File: config.mk
export PLATFORM = asap7
export DESIGN_NAME = branch_predict_ctrl
export DESIGN_NICKNAME = d
export VERILOG_FILES = /design/src/rtl/branch_predict_ctrl.sv
export SDC_FILE = /design/constraint.sdc
export NUM_CORES = 1
export LEC_CHECK = 0
export ABC_CLOCK_PERIOD_IN_PS = 850
export BUFFER_PORTS_ARGS = -buffer_cell BUFx2_ASAP7_75t_R
export CORE_AREA = 1 1 19 19.2
export CORNER = BC
export CTS_CLUSTER_SIZE = 16
export DETAILED_ROUTE_END_ITERATION = 10
export DIE_AREA = 0 0 20 20.2
export PLACE_DENSITY = 0.57
export RECOVER_POWER = 50
export SLEW_MARGIN = 15
export SYNTH_ARGS = -nofsm -noshare
export SYNTH_HDL_FRONTEND = slang
export SYNTH_SLANG_ARGS = --single-unit
File: constraint.sdc
# times in ps, capacitances in fF
create_clock -name clk -period 850 [get_ports clk]
set_input_delay 127.5 -clock clk [delete_from_list [all_inputs] [get_ports clk]]
set_output_delay 127.5 -clock clk [all_outputs]
set_load 0.5 [all_outputs]
File: src/rtl/branch_predict_ctrl.sv
// Purpose: bimodal 2-bit branch direction predictor with EX-stage resolve, flush/redirect FSM and stats.
// Latency: pred_taken is zero-cycle from if_pc; counter/stat updates land on the next clk edge.
// Backpressure: stall freezes resolve handling (no updates, no flush); a pending FLUSH cycle completes regardless.
module branch_predict_ctrl #(
    parameter int ENTRIES = 16,
    parameter int IDXW    = $clog2(ENTRIES)
) (
    input  logic        clk,
    input  logic        rst_n,
    input  logic [31:0] if_pc,
    output logic        pred_taken,
    input  logic        ex_valid,
    input  logic [1:0]  ex_kind,
    input  logic [31:0] ex_pc,
    input  logic [31:0] ex_target,
    input  logic        ex_taken,
    input  logic        ex_pred_taken,
    input  logic        stall,
    output logic        flush,
    output logic        redirect_valid,
    output logic [31:0] redirect_pc,
    output logic [31:0] br_count,
    output logic [31:0] mis_count
);

    typedef enum logic {
        IDLE  = 1'b0,
        FLUSH = 1'b1
    } state_t;

    state_t      state_q, state_d;
    logic [1:0]  ctr_q [ENTRIES];
    logic [1:0]  ctr_d [ENTRIES];
    logic [31:0] br_count_q, br_count_d;
    logic [31:0] mis_count_q, mis_count_d;

    logic [IDXW-1:0] if_idx;
    logic [IDXW-1:0] ex_idx;
    logic            is_cond;
    logic            is_jump;
    logic            resolve;
    logic            mispredict;
    logic [31:0]     pc_plus4;
    logic            unused_pc_bits;

    assign if_idx         = if_pc[IDXW+1:2];
    assign ex_idx         = ex_pc[IDXW+1:2];
    assign unused_pc_bits = ^{if_pc[31:IDXW+2], if_pc[1:0]};

    // Decode the EX instruction and derive the combinational control outputs.
    always_comb begin
        is_cond    = (ex_kind == 2'b01);
        is_jump    = ex_kind[1];
        resolve    = ex_valid && !stall && (state_q == IDLE) && (ex_kind != 2'b00);
        mispredict = resolve && ((is_cond && (ex_taken != ex_pred_taken)) ||
                                 (is_jump && !ex_pred_taken));
        pc_plus4   = ex_pc + 32'd4;
        // Taken branches and all jumps go to the target; a wrongly-predicted-taken branch falls through.
        redirect_pc    = (mispredict && (ex_taken || is_jump)) ? ex_target : pc_plus4;
        // Reset masks any flush/redirect so a mispredict on the inputs cannot leak out.
        redirect_valid = rst_n && mispredict;
        flush          = rst_n && (mispredict || (state_q == FLUSH));
        pred_taken     = ctr_q[if_idx][1];
    end

    // Next-state logic: FLUSH lasts exactly one cycle and always falls back to IDLE.
    always_comb begin
        state_d = state_q;
        case (state_q)
            IDLE:    if (mispredict) state_d = FLUSH;
            FLUSH:   state_d = IDLE;
            default: state_d = IDLE;
        endcase
    end

    // Saturating counter training and saturating statistics for resolved branches.
    always_comb begin
        ctr_d       = ctr_q;
        br_count_d  = br_count_q;
        mis_count_d = mis_count_q;
        if (resolve && is_cond) begin
            if (ex_taken && (ctr_q[ex_idx] != 2'b11)) begin
                ctr_d[ex_idx] = ctr_q[ex_idx] + 2'd1;
            end else if (!ex_taken && (ctr_q[ex_idx] != 2'b00)) begin
                ctr_d[ex_idx] = ctr_q[ex_idx] - 2'd1;
            end
            if (br_count_q != 32'hFFFF_FFFF) begin
                br_count_d = br_count_q + 32'd1;
            end
        end
        if (mispredict && (mis_count_q != 32'hFFFF_FFFF)) begin
            mis_count_d = mis_count_q + 32'd1;
        end
    end

    // State registers; reset puts every counter at weak not-taken.
    always_ff @(posedge clk) begin
        if (!rst_n) begin
            state_q     <= IDLE;
            br_count_q  <= 32'd0;
            mis_count_q <= 32'd0;
            for (int i = 0; i < ENTRIES; i++) begin
                ctr_q[i] <= 2'b01;
            end
        end else begin
            state_q     <= state_d;
            br_count_q  <= br_count_d;
            mis_count_q <= mis_count_d;
            ctr_q       <= ctr_d;
        end
    end

    assign br_count  = br_count_q;
    assign mis_count = mis_count_q;

endmodule

==> reports/results.txt, run 1 <==
The flow ran to the end, and the final reports show no timing, DRC or antenna violations. For this run, the register share of the synthesized area comes to 29.73%. Counting the buffers created by CTS gives 9. The post-route total power was 0.3489 mW. For this run, the slowest stage of the critical path takes 68 ps. Prior to clock tree synthesis, the placed netlist has a worst setup slack of 264.0 ps. STA puts the critical path data required time at 723 ps. The die covers 404.0 um^2. For this design the top-level I/O count stands at 203.

By area the synthesized netlist is led by DFFHQNx1 (30%), XNOR2x2 (6.4%), AND2x2 (6.2%). The post-CTS clock slew at the launch and capture registers of the worst setup and hold paths works out to 22 ps. Detailed routing inserted a total of 7565 vias. Across every metal layer, demand over resource in global routing totals 6.834%.

Across the run, the number of max-cap violations was 0. For this design the static power due to leakage is 72.58 nW. Setup slack on the worst reg-to-reg path comes out at 540 ps. For the filler cell count, the log shows 1607. The ratio of routed vias to standard cells is 6.921. Setup repair after global routing left no endpoint under its margin. In this run the tool buffered the top-level ports with 174 buffer cells. Traced cell by cell, the critical path runs through BUFx2, AND4x1, AND5x2, AND5x1, AND5x2, AND2x4, AND5x2, XOR2x1, OA21x2, BUFx2.

Routability-driven placement finished with a final weighted congestion of 0.5435. The number of cells after detailed placement came out at 1077. Counting stages on the worst path, the most repeated cell is AND5x2. The run gives 7.607% as the headroom to the max-slew limit. In this run, the number of DRC markers left after iteration 0 of detailed routing was 145. The share of post-route cells with drive strength above 1 was 41.08%.

The worst hold path begins at mis_count[31]$_SDFFE_PN0P_. The number of antenna repair diodes came out at 0. The yosys synthesis warning count was 1; the worst hold margin was 41.79 ps. In this run the power density over the cells is 3151 mW/mm^2.

Clock latency on the worst-skew pair, taken at its later pin, is 51 ps. The worst register-to-register path ends at mis_count[29]$_SDFFE_PN0P_. The number of levels in the clock H-tree is 3. The initialized floorplan defines 67 standard-cell rows. The die width was 20 um.

The worst setup path is captured at an output port. The routed design could run at a clock period as short as 588.1 ps. Static timing analysis puts the maximum clock frequency at 1700 MHz.

For this run, the detailed router's first-pass iteration total came to 3. After layout, the worst setup slack is 261.9 ps. Entering global routing, the biggest net connects 70 pins.

The netlist uses 35 different library cells. Hold violation count in the final report: 0. After detailed placement, the total cell area comes to 108.7 um^2.

After legalization and detailed placement, the total HPWL measured 1739 um. The capture point of the critical path is redirect_pc[31]. IR analysis of the VDD net gives a maximum drop of 0.7726 mV. The finished layout holds 1093 standard cells, fillers aside. For the pin with the worst max-slew slack, the measured transition is 295.7 ps. After synthesis, the mean cell area works out to 0.1176 um^2. The final routed DRC violation total is 0, and the die height is 20.20 um.

By startpoint and endpoint, the worst setup path is classified as in2out. For the critical path data arrival time, the log shows 461 ps. The wire length per cell was 2.128 um; the total of hold buffers inserted after clock tree synthesis was 0. Once detail routing completed, the nets flagged for antenna violations numbered 0. The most critical setup path has its startpoint at ex_pc[2]. The worst hold path belongs to the class reg2reg. The number of nets in the layout is 1058. The number of synthesized register bits is 97, and the total of cells resized after clock tree synthesis is 0. Of the available clock period, the critical path in the final layout requires 69.19%.

The final max-slew violation count came out at 0. The number of global-route vias before repair is 6759, and the biggest fanout along the worst timing path is 38. The routed design has 2326 um of wire. The share of Yosys cell area claimed by the top area cell type is 29.73%, and the design area is 110.7 um^2. In this run the deepest clock path goes through 2 buffers. Summed over all layers, the global routing overflow is 0. For the number of setup buffers added after CTS, the log shows 0. The standard cell core area was 324.3 um^2. The cell chosen for the clock root is BUFx4. The initial utilization of the core area, before any placement, comes to 29.34%. Measured on the finished design, the core utilization comes to 34.14%.

For this design, the slowest cell found on the critical path is AND4x1. Clock skew on the completed layout was measured at 3.917 ps. The area growth from synthesis to layout is 16.37%. The first-pass GRT wire length is 3564 um.

For the number of nets produced by synthesis, the log shows 913. The start of the worst register-to-register path was mis_count[20]$_SDFFE_PN0P_. Setup violations remaining at the end of the flow were counted as 0.

STA classifies the critical path startpoint as a primary input. Clock tree synthesis found a total of 97 sinks. Summing every instance area after synthesis gives 95.15 um^2. TritonCTS built the clock tree. The run gives 809 as the number of instances in the synthesized netlist. Adding up every negative setup slack in the final design gives 0 ps.

The library cells used most frequently in the layout, excluding fill and tap cells, are BUFx2 (176), INVx1 (110), DFFHQNx1 (97). The largest total area in the synthesized netlist belongs to DFFHQNx1. Leaving out fill and tap cells, the most frequent cell in the layout is BUFx2. Cell count of the worst reg-to-reg path: 8.
-- Yosys cell counts (all sizes together) --
library cell  count
DFFHQN           97
NOR3              2
BUF              41
AND4             24
AND5              9
AOI21             5
AO221             3
OR5               9
NAND3             2
AND3             50
OR4              30
AO22              3
OA33              1
AND2             68
AO32              1
AO21             54
OA31              4
OA21             22
OR3              41
OA22              3
AOI211            2
INV             110
NOR2             30
OR2              17
NAND2            64
OA211            33
OAI21            26
XNOR2            38
OAI22             5
XOR2             15
-- sequential cells by signal (all words and copies together), names as in the netlist --
name / flops
ctr_q: 32
mis_count: 32
state_q: 1
br_count: 32
-- power by group --
part | internal, mW | switching [mW]
logic | 0.0268 | 0.0296
registers | 0.171 | 0.000500
clock network | 0.0576 | 0.0632
-- worst min path at each step --
stage | depth (start not counted) | end | slack (ps)
4_1_cts | 1 | mis_count[31]$_SDFFE_PN0P_ | 41
2_1_floorplan | 1 | mis_count[31]$_SDFFE_PN0P_ | 37
3_5_place_dp | 1 | mis_count[31]$_SDFFE_PN0P_ | 40
5_1_grt | 1 | mis_count[31]$_SDFFE_PN0P_ | 44
3_3_place_gp | 1 | mis_count[31]$_SDFFE_PN0P_ | 41
6_report | 1 | mis_count[31]$_SDFFE_PN0P_ | 42
-- cell type report --
cell class | instances | area [um^2] | share of cell area [%]
clock buffer | 14 | 1.895 | 1.712
clock inverter | 2 | 0.1750 | 0.1580
inverter | 110 | 4.811 | 4.346
multi-input combinational | 561 | 58.89 | 53.19
sequential | 97 | 28.29 | 25.55
tap | 134 | 3.907 | 3.529
timing repair buffer | 175 | 12.76 | 11.52
-- worst max-delay path, delay by kind of cell --
kind	cells	cell delay (ps)
simple gates	6	223
buf+inv	2	65
compound gates	1	15
xor+xnor	1	16
-- logic make-up (layout without fill, tap and decap cells) --
family | count (synthesis) | after routing | share of synthesized area, %
simple gates | 346 | 346 | 34.11
compound gates | 162 | 162 | 18.83
buf+inv | 151 | 301 | 8.382
flops | 97 | 97 | 29.73
xor+xnor | 53 | 53 | 8.949
-- metal layers --
layer	GRT usage (%)	part of all wire (%)	wire length [um]
M7	0	0	0
M6	0	0	0
M5	1.905	2.7	63
M4	2.657	11	248
M3	11.90	43	990
M2	17.12	44	1023
(Power assumes the default switching activity.)
==> inputs of run 2 (changes only) <==
ABC_AREA = 1   (was not set)
ABC_CLOCK_PERIOD_IN_PS = 610   (was 850)
CORE_AREA = 1 1 20.6 20.8   (was 1 1 19 19.2)
DIE_AREA = 0 0 21.6 21.8   (was 0 0 20 20.2)
clock period = 610 ps   (was 850 ps; I/O delays follow)
==> run 2 against run 1 <==
Global-route usage is 0.45 points higher; worst hold slack worse by 4.8 ps; setup slack worse by 120 ps; non-clock buffer count is 7 higher; clock-buffer cell count is 4 lower; sequential power is 39% higher; sequential cell count stayed put; area after synthesis is 19% higher; via count is 20% higher.
==> reports/results.txt, run 2 <==
The tools report the total of cells resized after clock tree synthesis as 0. STA classifies the critical path endpoint as an output port. The routed length on M2 was 1187 um. The share of synthesized area in the top cell type comes to 24.91%. The number of buffers added by the clock tree synthesis step was 9.

The critical path start-end classification is reg2out. The overall track demand over capacity in global routing is 7.289%, and the final weighted congestion of routability-driven global placement is 0.5624. The sequential fraction of the synthesis area is 24.91%, and the largest vdd supply drop is 1.169 mV. The core occupancy in the finished layout was 33.74%; the detailed-routing iteration count for the pre-antenna-repair pass was 3.

The tools report the clock sink count as 97. The first global-routing pass estimated 4400 um of wire. Timing analysis after detailed placement gives a worst setup slack of 152.3 ps. The region available for standard cell placement spans 385.3 um^2. For the final database, setup skew stands at 5.904 ps. The hold path depth is 1, and the synthesis-to-layout area growth is 14.50%. In this run the register-to-register setup slack is 276 ps. In this run the cell area of the synthesized design comes to 113.5 um^2.

The cell taking the most area after synthesis was DFFHQNx1. In the final timing run, aggregate negative setup slack is 0 ps. The number of global-route vias before repair is 8513. The yosys synthesis warning count came out at 1. The minimum clock period was 467.8 ps. Setup violation total in the final timing report: 0.

TritonCTS built the clock tree. The floorplan step set the die height to 21.80 um. For this design, the CTS-stage hold fixing added 0 buffers. The worst path meets setup with 142.2 ps of slack. Along the worst path, the maximum fanout reaches 31.

By count the netlist is led by INVx1 (173), NOR2x1 (121), AND3x1 (102). For the routed length on M3, the log shows 1354 um. Synthesis produced a netlist whose cell count is 1021.

In this run, synthesis produced a sequential element count of 97. Post-route antenna net violation count: 0. Measured along the x axis, the die boundary spans 21.60 um. The net count of the finished layout is 1275. After synthesis, the cell types taking the most area are DFFHQNx1 (25%), NOR2x1 (9.3%), NAND3x1 (8.6%). The total overflow left after global routing is 0.

The run finished with clean final reports. Static timing analysis puts the maximum clock frequency at 2138 MHz. The number of unique standard cell types used by synthesis is 33.

For this design the ratio of total power to cell area is 3784 mW/mm^2. For this run, the number of standard cells in the final layout without fillers is 1322. Headroom to the max-slew limit came out at 43.28%. The hold violation count in the final report is 0. The startpoint identified for the worst register-to-register timing path is state_q$_SDFF_PP0_. Of the cells placed in the final design, the portion with a size suffix greater than 1 is 24.83%.

The violation count after the first detailed-route iteration is 129. The max-cap check violation count is 0. Path category of the worst min-delay check: reg2reg. The worst hold path terminates at br_count[31]$_SDFFE_PN0P_. In the layout the commonest cells are BUFx2 (176), INVx1 (172), NOR2x1 (121).

The post-CTS clock slew at the launch and capture registers of the worst setup and hold paths is 27 ps, and the estimated wirelength of the detail-placed design is 2230 um. Entering global routing, the biggest net connects 33 pins. The full die area was 470.9 um^2; the number of setup buffers added after CTS was 0. The number of antenna repair diodes came out at 0.

The type of origin of the critical path is a register. The average instance area after synthesis came out at 0.1112 um^2. Summed over all cells, the static leakage comes to 77.80 nW. The cell count of the worst reg-to-reg path came out at 9.

The leading cell type in the layout, fill and taps excluded is BUFx2. In the synthesized netlist the dominant register cell turns out to be DFFHQNx1. Input and output buffers added on the ports amount to 174. Counting tap cells, the placed design contains a total of 1306 instances.

The number of I/O pins is 203. The tree is rooted in a BUFx4. Setup repair after global routing left no endpoint under its margin. The number of nets produced by synthesis was 1125. Reg-to-reg critical path endpoint: br_count[3]$_SDFFE_PN0P_. The worst hold path begins at br_count[31]$_SDFFE_PN0P_. The tools report the detailed-route wire length as 2868 um. CTS built an H-tree with a depth of 3.

In the detailed route, the total length drawn on M4 is 222 um. For the final max-slew violation count, the log shows 0. For the pin with the worst max-slew slack, the measured transition is 181.5 ps. After detailed routing, the number of vias per cell comes to 6.871. The placement row count is 73. The wire length per cell was 2.169 um.

For the worst-skew pair, the clock arrives at the later sink with an insertion delay of 54 ps. The run gives 2011 as the filler cell count. After synthesis, the share of flip-flops with an asynchronous set or reset is 0%.

At the worst endpoint, the required time is 519 ps. The critical path data arrival time was 376 ps; the final clock period utilization by the worst path was 76.69%. Post-route total power: 0.4919 mW.

The most frequent cell after synthesis was INVx1. For this configuration, the core starts out at a cell density of 29.47%. Across all layers, the routed design uses 9083 vias.

The final routed DRC violation total came out at 0. The largest buffer count on any clock path is 2.
## run 2: layout make-up
| cell class | count | area, um^2 | share of cell area [%] |
|---|---|---|---|
| tap | 146 | 4.257 | 3.275 |
| timing repair buffer | 182 | 13.56 | 10.43 |
| clock inverter | 6 | 1.079 | 0.8299 |
| inverter | 177 | 7.859 | 6.045 |
| sequential | 97 | 28.29 | 21.76 |
| clock buffer | 10 | 1.152 | 0.8859 |
| multi-input combinational | 704 | 73.82 | 56.78 |
## run 2: worst max-delay path by stage
| stage | startpoint | end | slack [ps] |
|---|---|---|---|
| 2_1_floorplan | ex_pc[2] | redirect_pc[20] | 240 |
| 3_3_place_gp | ex_pc[2] | ctr_q[25]$_SDFFE_PN0P_ | 150 |
| 3_5_place_dp | ex_pc[3] | redirect_pc[20] | 152 |
| 4_1_cts | state_q$_SDFF_PP0_ | redirect_pc[6] | 149 |
| 5_1_grt | state_q$_SDFF_PP0_ | redirect_pc[3] | 124 |
| 6_report | state_q$_SDFF_PP0_ | redirect_pc[3] | 142 |
## run 2: metal layers
layer  track usage, %  vias up
M1                  -     3657
M2              16.66     4899
M3              14.36      410
M4              2.598      113
M5              1.935        2
M6                  0        2
M7                  0        -
## run 2: power breakdown
| group | leakage (nW) | total [mW] | internal, mW | switching [mW] |
|---|---|---|---|---|
| clock network | 1.49 | 0.158 | 0.0565 | 0.102 |
| registers | 15.3 | 0.239 | 0.238 | 0.000391 |
| logic | 61.0 | 0.0950 | 0.0374 | 0.0575 |
## run 2: critical path: stages, from the launching register on
cell and delay (ps):
DFFHQNx1 38, INVx1 11, NOR2x1 14, OA211x2 54
AND2x2 43, INVx1 77, AND3x1 38, AO21x1 13
BUFx2 12
## run 2: kinds of logic after synthesis
group	synth area share, %
AO/OA/AOI/OAI	21.43
XOR/XNOR	3.390
buffers and inverters	10.08
flip-flops	24.91
AND/OR/NAND/NOR	40.19
## run 2: through the flow
| step | area [um^2] | hold slack, ps |
|---|---|---|
| after CTS | 130.0 | 37.27 |
| after global routing | 130.0 | 40.21 |
| after global placement | 127.6 | 35.96 |
| after floorplan | 113.5 | 35.38 |
| final | 130.0 | 36.95 |
| after detailed placement | 127.8 | 36.44 |
